File: src/rtl/dmem_bus_ctrl_if.sv
// Core-side load/store handshake bundle for the data bus controller.
// The core drives the request fields and holds them until ready.
interface dmem_bus_ctrl_if;
  logic        req;
  logic        we;
  logic [31:0] addr;
  logic [31:0] wdata;
  logic [1:0]  size;
  logic        is_signed;
  logic [31:0] rdata;
  logic        ready;
  logic        fault;

  modport master (
    output req, we, addr, wdata, size, is_signed,
    input  rdata, ready, fault
  );

  modport slave (
    input  req, we, addr, wdata, size, is_signed,
    output rdata, ready, fault
  );
endinterface

File: src/rtl/dmem_bus_ctrl.sv
// Data-side bus controller: decodes core loads/stores onto ROM, RAM, IO.
// Handles byte lanes, load extraction, IO wait states and timeout.
module dmem_bus_ctrl #(
  parameter int RAM_WORDS_LOG = 8,
  parameter int IO_ADDR_W     = 8,
  parameter int IO_TIMEOUT    = 15
) (
  input  logic                     clk,
  input  logic                     resetb,
  dmem_bus_ctrl_if.slave           bus,
  output logic [9:0]               rom_addr,
  input  logic [31:0]              rom_data,
  output logic                     ram_en,
  output logic [3:0]               ram_we,
  output logic [RAM_WORDS_LOG-1:0] ram_addr,
  output logic [31:0]              ram_wdata,
  input  logic [31:0]              ram_rdata,
  output logic                     io_req,
  output logic                     io_we,
  output logic [IO_ADDR_W-1:0]     io_addr,
  output logic [3:0]               io_be,
  output logic [31:0]              io_wdata,
  input  logic                     io_ack,
  input  logic [31:0]              io_rdata
);

  typedef enum logic [1:0] {
    S_IDLE, S_MEM, S_IO, S_FAULT
  } state_t;

  localparam logic [31:0] RAM_BASE = 32'h1000_0000;
  localparam logic [31:0] IO_BASE  = 32'h8000_0000;
  localparam logic [7:0]  TO_LAST  = 8'(IO_TIMEOUT - 1);

  state_t      state, state_n;
  logic [7:0]  cnt;
  logic        lat_we, lat_rom, lat_sgn;
  logic [1:0]  lat_lo, lat_size;

  logic        in_rom, in_ram, in_io;
  logic        mis, bad, accept;
  logic [3:0]  be;
  logic [31:0] wrep, io_off;

  function automatic logic [31:0] extract(
    input logic [31:0] w,
    input logic [1:0]  lo,
    input logic [1:0]  sz,
    input logic        sg
  );
    logic [31:0] s;
    s = w >> {lo, 3'b000};
    unique case (1'b1)
      sz == 2'b00: extract = {{24{sg & s[7]}}, s[7:0]};
      sz == 2'b01: extract = {{16{sg & s[15]}}, s[15:0]};
      default:     extract = s;
    endcase
  endfunction

  always_comb begin
    io_off = bus.addr - IO_BASE;
    in_rom = bus.addr[31:12] == 20'd0;
    in_ram = !bus.addr[31] && (bus.addr[30:28] != 3'd0);
    in_io  = bus.addr[31] && ((io_off >> IO_ADDR_W) == 32'd0);
    be     = 4'hF;
    wrep   = bus.wdata;
    mis    = 1'b0;
    unique case (1'b1)
      bus.size == 2'b00: begin
        be   = 4'b0001 << bus.addr[1:0];
        wrep = {4{bus.wdata[7:0]}};
      end
      bus.size == 2'b01: begin
        be   = 4'b0011 << bus.addr[1:0];
        wrep = {2{bus.wdata[15:0]}};
        mis  = bus.addr[0];
      end
      bus.size == 2'b10: mis = bus.addr[1:0] != 2'd0;
      default:           mis = 1'b1;
    endcase
    // store to ROM counts as a fault, not a silent drop
    bad    = mis || !(in_rom || in_ram || in_io)
          || (in_rom && bus.we);
    accept = (state == S_IDLE) && bus.req;
  end

  always_ff @(posedge clk or negedge resetb) begin
    if (!resetb) state <= S_IDLE;
    else         state <= state_n;
  end

  always_comb begin
    state_n = state;
    unique case (state)
      S_IDLE: if (bus.req) begin
        if (bad)        state_n = S_FAULT;
        else if (in_io) state_n = S_IO;
        else            state_n = S_MEM;
      end
      S_MEM:   state_n = S_IDLE;
      S_IO: begin
        if (io_ack)              state_n = S_IDLE;
        else if (cnt == TO_LAST) state_n = S_FAULT;
      end
      default: state_n = S_IDLE;
    endcase
  end

  always_ff @(posedge clk or negedge resetb) begin
    if (!resetb) begin
      io_req   <= 1'b0;
      io_we    <= 1'b0;
      io_addr  <= '0;
      io_be    <= 4'h0;
      io_wdata <= 32'd0;
      cnt      <= 8'd0;
      lat_we   <= 1'b0;
      lat_rom  <= 1'b0;
      lat_sgn  <= 1'b0;
      lat_lo   <= 2'd0;
      lat_size <= 2'd0;
    end else begin
      io_req <= state_n == S_IO;
      cnt    <= (state == S_IO) ? cnt + 8'd1 : 8'd0;
      if (accept) begin
        lat_we   <= bus.we;
        lat_rom  <= in_rom;
        lat_sgn  <= bus.is_signed;
        lat_lo   <= bus.addr[1:0];
        lat_size <= bus.size;
      end
      if (accept && in_io && !bad) begin
        io_we    <= bus.we;
        io_addr  <= io_off[IO_ADDR_W-1:0];
        io_be    <= be;
        io_wdata <= wrep;
      end
    end
  end

  always_comb begin
    rom_addr  = bus.addr[11:2];
    ram_addr  = bus.addr[RAM_WORDS_LOG+1:2]
              - RAM_BASE[RAM_WORDS_LOG+1:2];
    ram_wdata = wrep;
    ram_en    = accept && !bad && in_ram;
    ram_we    = (ram_en && bus.we) ? be : 4'h0;
    bus.ready = 1'b0;
    bus.fault = 1'b0;
    bus.rdata = 32'd0;
    unique case (state)
      S_MEM: begin
        bus.ready = 1'b1;
        if (!lat_we)
          bus.rdata = extract(lat_rom ? rom_data : ram_rdata,
                              lat_lo, lat_size, lat_sgn);
      end
      S_IO: if (io_ack) begin
        bus.ready = 1'b1;
        if (!lat_we)
          bus.rdata = extract(io_rdata, lat_lo, lat_size, lat_sgn);
      end
      S_FAULT: begin
        bus.ready = 1'b1;
        bus.fault = 1'b1;
      end
      default: ;
    endcase
  end

endmodule
File: src/flat_wrapper.sv
// flat-port wrapper written by rule: the top's interface ports become plain ports
module dmem_bus_ctrl_flat 
#(
  parameter int RAM_WORDS_LOG = 8,
  parameter int IO_ADDR_W     = 8,
  parameter int IO_TIMEOUT    = 15
)
  (clk, resetb, rom_addr, rom_data, ram_en, ram_we, ram_addr, ram_wdata, ram_rdata, io_req, io_we, io_addr, io_be, io_wdata, io_ack, io_rdata, bus_req, bus_we, bus_addr, bus_wdata, bus_size, bus_is_signed, bus_rdata, bus_ready, bus_fault);
  dmem_bus_ctrl_if bus_i ();
  input  logic clk;
  input  logic resetb;
  output logic [9:0] rom_addr;
  input  logic [31:0] rom_data;
  output logic ram_en;
  output logic [3:0] ram_we;
  output logic [RAM_WORDS_LOG-1:0] ram_addr;
  output logic [31:0] ram_wdata;
  input  logic [31:0] ram_rdata;
  output logic io_req;
  output logic io_we;
  output logic [IO_ADDR_W-1:0] io_addr;
  output logic [3:0] io_be;
  output logic [31:0] io_wdata;
  input  logic io_ack;
  input  logic [31:0] io_rdata;
  input wire logic [$bits(bus_i.req)-1:0] bus_req;
  input wire logic [$bits(bus_i.we)-1:0] bus_we;
  input wire logic [$bits(bus_i.addr)-1:0] bus_addr;
  input wire logic [$bits(bus_i.wdata)-1:0] bus_wdata;
  input wire logic [$bits(bus_i.size)-1:0] bus_size;
  input wire logic [$bits(bus_i.is_signed)-1:0] bus_is_signed;
  output wire logic [$bits(bus_i.rdata)-1:0] bus_rdata;
  output wire logic [$bits(bus_i.ready)-1:0] bus_ready;
  output wire logic [$bits(bus_i.fault)-1:0] bus_fault;
  assign bus_i.req = bus_req;
  assign bus_i.we = bus_we;
  assign bus_i.addr = bus_addr;
  assign bus_i.wdata = bus_wdata;
  assign bus_i.size = bus_size;
  assign bus_i.is_signed = bus_is_signed;
  assign bus_rdata = bus_i.rdata;
  assign bus_ready = bus_i.ready;
  assign bus_fault = bus_i.fault;
  dmem_bus_ctrl #(.RAM_WORDS_LOG(RAM_WORDS_LOG), .IO_ADDR_W(IO_ADDR_W), .IO_TIMEOUT(IO_TIMEOUT)) u_core (.clk(clk), .resetb(resetb), .bus(bus_i), .rom_addr(rom_addr), .rom_data(rom_data), .ram_en(ram_en), .ram_we(ram_we), .ram_addr(ram_addr), .ram_wdata(ram_wdata), .ram_rdata(ram_rdata), .io_req(io_req), .io_we(io_we), .io_addr(io_addr), .io_be(io_be), .io_wdata(io_wdata), .io_ack(io_ack), .io_rdata(io_rdata));
endmodule
File: config.mk
export PLATFORM = ihp-sg13g2
export DESIGN_NAME = dmem_bus_ctrl_flat
export DESIGN_NICKNAME = d
export VERILOG_FILES = /design/src/rtl/dmem_bus_ctrl_if.sv /design/src/rtl/dmem_bus_ctrl.sv /design/src/flat_wrapper.sv
export SDC_FILE = /design/constraint.sdc
export NUM_CORES = 1
export LEC_CHECK = 0
export ABC_CLOCK_PERIOD_IN_PS = 1800
export BUFFER_PORTS_ARGS = -buffer_cell sg13g2_buf_2
export CORE_MARGIN = 20
export CORE_UTILIZATION = 50
export CTS_BUF_LIST = sg13g2_buf_8
export CTS_CLUSTER_SIZE = 6
export DETAILED_ROUTE_END_ITERATION = 12
export PLACE_DENSITY = 0.84
export SLEW_MARGIN = 5
export SYNTH_ARGS = -nofsm -noshare
export SYNTH_HDL_FRONTEND = slang
export SYNTH_SLANG_ARGS = --single-unit
export TNS_END_PERCENT = 5
File: constraint.sdc
create_clock -name clk -period 1.8 [get_ports clk]
set_input_delay 0.18 -clock clk [delete_from_list [all_inputs] [get_ports clk]]
set_output_delay 0.18 -clock clk [all_outputs]
set_load 0.02 [all_outputs]
==> flow_summary.toml, run 1 <==
[status]
status = "finished, violations left"
failed_checks = "fanout limit"

[route]
vias_per_cell = 6.40
vias = 5445
wl_per_cell_um = 33.2
drt_iter0_drc = 317
routed_wl_um = 28200
metal3_length_um = 11800
drtAntennaViolNets = 0
wl_metal4_um = 1690
wl_metal2_um = 14700
dr.pass1.iters = 4
drc = 0

[global_routing]
grt_max_degree = 17
busiest_layer = "Metal2"
grt_pass1_vias = 5523
grt-ovfl-total = 0
grt_pass1_wl_um = 41200
grt_use_metal3_pct = 18.1
metal4_usage_pct = 0.689
use_metal2_pct = 31.6
antenna_found_initial = 0
grt_use_total_pct = 12.2

[floorplanning]
die_w_um = 173
taps = 0
initial_core_util_pct = 52.0
fp-row-count = 34
die_area_mm2 = 0.0299
core_mm2 = 0.0170
die_height_um = 173
io_pins = 303

[clocking]
clk_path_buf_depth = 2
cts_made_buffers = 17
clock-root-buffer = "buf_8"
cts_tree = "done"
htree_levels = 4
cts_sinks = 63
holdBufCountCts = 0
clk_latency_ns = 0.22
clkTransAtPathRegs_ns = 0.03

[layout]
antenna-diode-count = 0
stdcell_area_mm2 = 0.0119
nNetsFinal = 1020
area_growth_syn_to_layout_pct = 34.0
drive_gt1_share_pct = 41.7
final_common_cell = "buf_2"
layout_common_cells = "316 x buf_2, 122 x mux2_1, 60 x dfrbpq_1"

[synth]
synth-seq-cells = 63
netlist_area_mm2 = 0.00885
avgSynthCellArea_um2 = 16.5
synth.distinct_cells = 33
ys_warn_count = 1
seq_area_frac_synth_pct = 34.9
syn-num-nets = 706
synthCells = 538

[placed_design]
routabilityCongestion = 0.660
portBuffers = 302
dp_hpwl_um = 24200
placed_area_mm2 = 0.0114
place_ws_ns = 0.131

[critical_path]
path_cells = "buf_8 -> buf_4 -> buf_8 -> mux2_1 -> mux2_1 -> a22oi_1 -> or2_1 -> nand3_1 -> buf_2"
cp-end-kind = "primary output"
critPathKind = "flop to primary output"
cp.required_ns = 1.62
critPathMaxStageDelay_ns = 0.24
setup.worst_path.start_class = "flop"
slowest_stage = "dfrbpq_2"
cp_max_fo = 8
arrival_ns = 1.53

[pwr]
power_mw = 4.71
power.density_mw_per_mm2 = 397
ir_drop_mv = 10.2
p_leak_nw = 416

[sta]
relSlewSlack_pct = 79.4
finalSetupViolations = 0
fin_skew_ns = 0.00458
timing.final.ws_setup_ns = 0.0880
holdWs_ns = 0.149
drv_fanout = 1
min_period_ns = 1.71
hold_violations = 0
max_freq_mhz = 584
fin_tns_setup_ns = 0
period_share_pct = 95.1
worst_slew_pin_slew_ns = 0.516
drv_slew = 0

[flow_run]
cap_violations = 0

[worst_hold_path]
hp-class = "primary input to flop"
==> worst max-delay path: cells and delay by family (launching register included) <==
kind	cells	cell delay (ns)
mux	2	0.32
buf+inv	4	0.47
flops	1	0.24
simple gates	2	0.19
compound gates	1	0.08
==> synthesized netlist by cell type, drive strengths merged <==
master / instances / area share [%]
a21o: 8 / 1.1
a21oi: 19 / 1.9
a221oi: 22 / 3.6
a22oi: 22 / 2.7
and2: 4 / 0.41
and3: 2 / 0.29
and4: 1 / 0.16
buf: 73 / 8.4
dfrbpq: 63 / 35
inv: 10 / 0.61
mux2: 122 / 25
mux4: 1 / 0.43
nand2: 23 / 1.9
nand2b: 12 / 1.2
nand3: 16 / 1.6
nand3b: 1 / 0.14
nand4: 3 / 0.37
nor2: 20 / 1.6
nor2b: 26 / 2.7
nor3: 10 / 1.1
nor4: 6 / 1.4
o21ai: 50 / 5.1
or2: 9 / 0.92
or3: 7 / 1.0
or4: 1 / 0.16
xnor2: 2 / 0.33
xor2: 5 / 0.82
==> through the flow <==
step,instances,util [%]
floorplan,538,-
global placement,832,66.7
detailed placement,832,66.7
CTS,850,69.2
global route,851,69.7
finish,851,69.7
==> per-layer routing <==
metal / part of all wire, % / vias to the layer above
Metal3: 42 / 268
Metal1: - / 2602
Metal2: 52 / 2571
Metal5: 0.060 / -
Metal4: 6.0 / 4
==> cells by family after synthesis <==
group | synth area share (%)
xor+xnor | 1.15
compound gates | 14.5
simple gates | 15.0
flops | 34.9
buf+inv | 9.04
mux | 25.4
==> registers in the layout, indices dropped and copies added (netlist names) <==
signal / count
u_core.io_be: 4
u_core.lat_size: 2
u_core.lat_lo: 2
u_core.cnt: 8
u_core.io_addr: 8
u_core.io_we: 1
u_core.io_wdata: 32
u_core.lat_we: 1
u_core.lat_rom: 1
u_core.io_req: 1
u_core.lat_sgn: 1
u_core.state: 2
==> where the power goes <==
group	internal, mW	switching [mW]
combinational	0.701	0.887
clock	0.686	0.385
sequential	1.99	0.0615
==> what timing repair did <==
item,in CTS,in global routing
endpoints found under the hold margin,0,0
setup endpoints to repair,17,31
setup buffers,0,1
gates resized for setup,7,18
pin swaps,0,1
==> layout make-up <==
cell class | instances | area (µm²)
clock buffers | 17 | 401
clock inverters | 1 | 5.44
fillers | 817 | 5170
inverters | 10 | 56.2
multi-input cells | 392 | 5000
flip-flops and latches | 63 | 3090
repair buffers | 368 | 3310
==> final timing paths <==
path | startpoint | cells after the start | slack (ns) | end
hold / removal | bus_is_signed | 2 | 0.15 | u_core.lat_sgn
max in group asynchronous | resetb | 3 | 1.08 | u_core.io_wdata[4]
setup / recovery | u_core.lat_rom | 9 | 0.09 | bus_rdata[11]
min in group asynchronous | resetb | 1 | 0.21 | u_core.io_wdata[23]
setup reg to reg | u_core.state[0] | 6 | 0.41 | u_core.io_wdata[2]
hold reg to reg | u_core.io_addr[3] | 1 | 0.31 | u_core.io_addr[3]
No activity file was read; power rests on OpenSTA's default activity.
==> inputs of run 2 (changes only) <==
- CORE_UTILIZATION: 50 -> 51
- PLACE_DENSITY: 0.84 -> 0.86
==> run 2 against run 1 <==
Against the previous run:
- the run still ends with fanout limit unresolved
- global-route usage is 0.51 points higher
- first-iteration DRC count is 44% higher
- combinational power hardly changed
- cell count is 0.12% lower
- clock power hardly changed
- worst setup slack worse by 0.047 ns
- critical path type unchanged
==> flow_summary.toml, run 2 (same netlist as run 1, synthesis figures left out) <==
[status]
status = "finished, violations left"
failed_checks = "fanout limit"

[pwr]
swShare_pct = 28.6
power.switching_mw = 1.35
pwr-share-comb_pct = 33.9
p_clk_share_pct = 22.8
intPower_mw = 3.37
power.density_mw_per_mm2 = 399
p_seq_share_pct = 43.3
ir_drop_mv = 4.16
p_leak_nw = 421

[route]
vias = 5537
wl_metal4_um = 2030
routed_wl_um = 28800
vias_per_cell = 6.51
drt_iter0_drc = 457
wl_per_cell_um = 33.9
dr.pass1.iters = 5
drc = 0
drtAntennaViolNets = 0
metal3_length_um = 12100
wl_metal2_um = 14700

[global_routing]
grt_pass1_wl_um = 41500
grt-ovfl-total = 0
grt_use_total_pct = 12.7
grt_max_degree = 17
antenna_found_initial = 0
grt_pass1_vias = 5455

[critical_path]
cp_max_fo = 8
r2r_cells = 6
cp.required_ns = 1.62
cpMostUsedCell = "buf_2"
worstReg2RegEnd = "u_core.io_addr[7]"
critPathKind = "flop to primary output"
cp-end-kind = "primary output"
critPathMaxStageDelay_ns = 0.24
ff2ff_setup_slack_ns = 0.41
setup.worst_path.start_class = "flop"
path_cells = "buf_2 -> nor2b_1 -> a22oi_1 -> o21ai_1 -> a221oi_1 -> buf_4 -> buf_2 -> o21ai_1 -> buf_2"
arrival_ns = 1.58
setup.worst_path.start = "u_core.lat_lo[1]"
r2r_start = "u_core.state[0]"
slowest_stage = "dfrbpq_2"

[placed_design]
portBuffers = 302
dp_hpwl_um = 24300
routabilityCongestion = 0.649
place_ws_ns = 0.137

[layout]
area_growth_syn_to_layout_pct = 33.7
largest-register = "u_core.io_wdata"
reg_top3 = "u_core.io_wdata (32), u_core.cnt (8), u_core.io_addr (8)"
drive_gt1_share_pct = 41.5
nFillCells = 751
final_common_cell = "buf_2"
antenna-diode-count = 0
final_core_utilization_pct = 70.0
largest_reg_flops = 32
layout_common_cells = "315 x buf_2, 122 x mux2_1, 60 x dfrbpq_1"
nNetsFinal = 1019

[clocking]
clkTransAtPathRegs_ns = 0.03
cts_made_buffers = 17
cts_sinks = 63
clk_latency_ns = 0.22
clock-root-buffer = "buf_8"
clk_path_buf_depth = 2
cts_tree = "done"
holdBufCountCts = 0
htree_levels = 4

[sta]
drv_fanout = 1
max_freq_mhz = 569
worst_slew_pin_slew_ns = 0.393
period_share_pct = 97.7
hold_violations = 0
drv_slew = 0
timing.final.ws_setup_ns = 0.0412
min_period_ns = 1.76
rsz0062_at_grt = "true"
finalSetupViolations = 0
relSlewSlack_pct = 84.3
fin_skew_ns = 0.00520

[worst_hold_path]
hp-class = "primary input to flop"
whs_endpoint = "u_core.lat_sgn"
hold_depth = 2
min_from = "bus_is_signed"

[flow_run]
cap_violations = 0

[floorplanning]
die_height_um = 172
io_pins = 303
core_mm2 = 0.0169
taps = 0
die_area_mm2 = 0.0295
die_w_um = 172
initial_core_util_pct = 52.4
fp-row-count = 34
==> run 2: how the worst max path moves through the flow <==
stage	endpoint	slack (ns)
final	bus_rdata[18]	0.04
after global routing	bus_rdata[29]	-0.05
after CTS	bus_rdata[11]	0.005
after detailed placement	bus_rdata[11]	0.14
after global placement	u_core.io_wdata[13]	0.17
after floorplan	bus_rdata[21]	0.47
==> run 2: per-layer routing <==
metal / share of wire (%) / track usage [%]
Metal2: 51 / 33.5
Metal3: 42 / 18.5
Metal4: 7.0 / 0.641
Metal5: 0.028 / 0
==> run 2: critical path, delay by kind of cell, from the launching register on <==
kind | cells | cell delay (ns)
compound gates | 4 | 0.47
buf+inv | 4 | 0.57
flops | 1 | 0.24
simple gates | 1 | 0.07
==> run 2: stage by stage <==
step / total power [mW] / cell area (µm²) / instances / setup TNS [ns] / hold WS, ns
5_1_grt: 4.88 / 11800 / 850 / -0.365 / 0.140
4_1_cts: 4.67 / 11800 / 848 / 0 / 0.146
3_5_place_dp: 3.58 / 11300 / 830 / 0 / 0.311
6_report: 4.72 / 11800 / 850 / 0 / 0.154
3_3_place_gp: 3.53 / 11300 / 830 / 0 / 0.308
2_1_floorplan: 3.03 / 8850 / 538 / 0 / 0.277
==> run 2: cell type report <==
cell class              count  area [µm²]  area share, %
flip-flops and latches     63        3090           26.1
inverters                  10        56.2          0.475
repair buffers            367        3290           27.8
multi-input cells         392        4980           42.1
clock inverters             1        5.44         0.0460
clock buffers              17         401           3.39
==> run 2: power groups by stage <==
stage | Sequential, mW | Combinational, mW | Clock, mW
final | 2.05 | 1.60 | 1.08
after detailed placement | 2.06 | 1.52 | 0
after global routing | 2.05 | 1.69 | 1.13
after global placement | 2.05 | 1.47 | 0
after floorplan | 2.03 | 0.999 | 0
after CTS | 2.04 | 1.54 | 1.08
==> run 2: timing repair <==
| item | 4_1_cts | 5_1_grt |
|---|---|---|
| pin swaps | 0 | 2 |
| gates cloned | 0 | 0 |
| setup buffers | 0 | 2 |
| resized for setup | 7 | 16 |
| setup endpoints to repair | 16 | 26 |
==> inputs of run 3 (changes only) <==
- CORE_MARGIN: 20 -> 24
- SLEW_MARGIN: 5 -> 20
==> run 3 against run 2 <==
Against the previous run:
- the flow still finishes with violations (fanout limit)
- combinational power barely moved
- non-clock buffer count rose by 4
- register-to-register slack barely moved
- design area rose by 0.21%
- cell count rose by 0.47%
- sequential power barely moved
- clock power barely moved
- clock skew barely moved
- die area rose by 9.5%
- sequential cell count did not move
- critical path type unchanged
- largest power group unchanged
- highest routed layer unchanged
==> flow_summary.toml, run 3 (same netlist as run 1, synthesis figures left out) <==
[global_routing]
grt-ovfl-total = 0
grt_max_degree = 17
grt_pass1_vias = 5413
grt_pass1_wl_um = 41500
antenna_found_initial = 0
grt_use_total_pct = 11.8

[critical_path]
r2r_cells = 6
critPathKind = "flop to primary output"
worstReg2RegEnd = "u_core.io_wdata[8]"
ff2ff_setup_slack_ns = 0.40
arrival_ns = 1.54
cp_max_fo = 8
setup.worst_path.start_class = "flop"
cp.required_ns = 1.62
r2r_start = "u_core.state[0]"
cp-end-kind = "primary output"

[pwr]
p_clk_share_pct = 22.7
power.switching_mw = 1.34
swShare_pct = 28.4
power.density_mw_per_mm2 = 397
p_seq_share_pct = 43.4
p_leak_nw = 412
ir_drop_mv = 5.62
intPower_mw = 3.37
pwr-share-comb_pct = 33.8

[sta]
finalSetupViolations = 0
min_period_ns = 1.72
worst_slew_pin_slew_ns = 0.353
period_share_pct = 95.5
drv_slew = 0
hold_violations = 0
drv_fanout = 1
relSlewSlack_pct = 85.9
fin_skew_ns = 0.00550
holdWs_ns = 0.166
rsz0062_at_grt = "true"
max_freq_mhz = 582

[layout]
nNetsFinal = 1023
area_growth_syn_to_layout_pct = 34.0
layout_common_cells = "316 x buf_2, 122 x mux2_1, 60 x dfrbpq_1"
register_area_mm2 = 0.00309
nFillCells = 782
reg_top3 = "u_core.io_wdata (32), u_core.cnt (8), u_core.io_addr (8)"
multi_input_area_mm2 = 0.00498
largest-register = "u_core.io_wdata"
antenna-diode-count = 0
drive_gt1_share_pct = 41.2
largest_reg_flops = 32
final_common_cell = "buf_2"
fin_cells = 854

[route]
dr.pass1.iters = 5
wl_per_cell_um = 34.5
vias_per_cell = 6.48
routed_wl_um = 29500
vias = 5536
drtAntennaViolNets = 0
drc = 0
drt_iter0_drc = 497

[floorplanning]
fp-row-count = 34
die_area_mm2 = 0.0323
die_height_um = 180
io_pins = 303
core_mm2 = 0.0169
taps = 0
die_w_um = 180
initial_core_util_pct = 52.4

[clocking]
cts_sinks = 63
clk_latency_ns = 0.23
cts_tree = "done"
holdBufCountCts = 0
cts_made_buffers = 17
clkTransAtPathRegs_ns = 0.03
htree_levels = 4
clk_path_buf_depth = 2
clock-root-buffer = "buf_8"

[placed_design]
portBuffers = 302
numPlacedInstances = 831
dp_hpwl_um = 25400
routabilityCongestion = 0.646

[worst_hold_path]
min_from = "bus_addr[5]"
hold_depth = 2
whs_endpoint = "u_core.io_addr[5]"
hp-class = "primary input to flop"

[flow_run]
cap_violations = 0

[status]
status = "finished, violations left"
failed_checks = "fanout limit"
==> run 3: cell types whose count changed in the layout (fill, tap and decap cells not counted) <==
cell	change
and2_2	-1
buf_8	+1
nor2_1	-2
buf_2	+1
nor2_2	+2
nand2b_2	-1
nor3_2	-1
and2_1	+1
buf_1	+4
buf_4	-2
nor3_1	+1
nand2b_1	+1
==> run 3: power groups by stage <==
| stage | registers, mW | clock network, mW | logic [mW] |
|---|---|---|---|
| detailed placement | 2.05 | 0 | 1.53 |
| global route | 2.05 | 1.14 | 1.70 |
| CTS | 2.04 | 1.08 | 1.54 |
| floorplan | 2.03 | 0 | 0.999 |
| finish | 2.05 | 1.07 | 1.59 |
| global placement | 2.05 | 0 | 1.49 |
==> run 3: how the worst max path moves through the flow <==
stage	cells past startpoint	to	startpoint
2_1_floorplan	8	bus_rdata[21]	u_core.lat_lo[1]
3_3_place_gp	8	bus_rdata[4]	io_ack
3_5_place_dp	8	u_core.io_wdata[7]	bus_addr[16]
4_1_cts	9	bus_rdata[11]	u_core.lat_lo[0]
5_1_grt	9	bus_rdata[17]	u_core.lat_lo[1]
6_report	9	bus_rdata[17]	u_core.lat_lo[1]
==> run 3: layout make-up <==
class / count / share of cell area, %
repair buffers: 371 / 28.1
flip-flops and latches: 63 / 26.1
inverters: 10 / 0.474
clock inverters: 1 / 0.0459
clock buffers: 17 / 3.38
multi-input cells: 392 / 42.0
==> run 3: routing by layer <==
metal   vias up  wire length (µm)  track usage, %  share of wire, %
Metal4        8              1400           0.270               4.8
Metal5        -                46               0              0.16
Metal3      272             12900            18.2                44
Metal2     2643             15100            29.9                51
Metal1     2613                 -               -                 -
==> run 3: stage by stage <==
step | util, % | instance area, µm² | TNS, ns | worst slack (ns) | total power [mW]
6_report | 70.2 | 11900 | 0 | 0.0817 | 4.71
5_1_grt | 70.2 | 11900 | -0.0614 | -0.0241 | 4.89
4_1_cts | 69.6 | 11800 | -0.000163 | -0.000163 | 4.66
3_5_place_dp | 67.1 | 11300 | 0 | 0.171 | 3.58
3_3_place_gp | 67.1 | 11300 | 0 | 0.241 | 3.53
2_1_floorplan | - | 8850 | 0 | 0.469 | 3.03
==> run 3: critical path, cell delays in order (launching register included) <==
cell	delay, ns
dfrbpq_2	0.22
buf_2	0.12
mux2_1	0.17
a22oi_1	0.09
o21ai_1	0.09
a221oi_1	0.14
buf_2	0.15
buf_4	0.13
o21ai_1	0.07
buf_2	0.12
==> run 3: timing repair <==
item / CTS / global route
endpoints found under the hold margin: 0 / 0
setup endpoints to repair: 15 / 31
setup buffers: 0 / 5
pin swaps: 0 / 2
resized for setup: 6 / 15
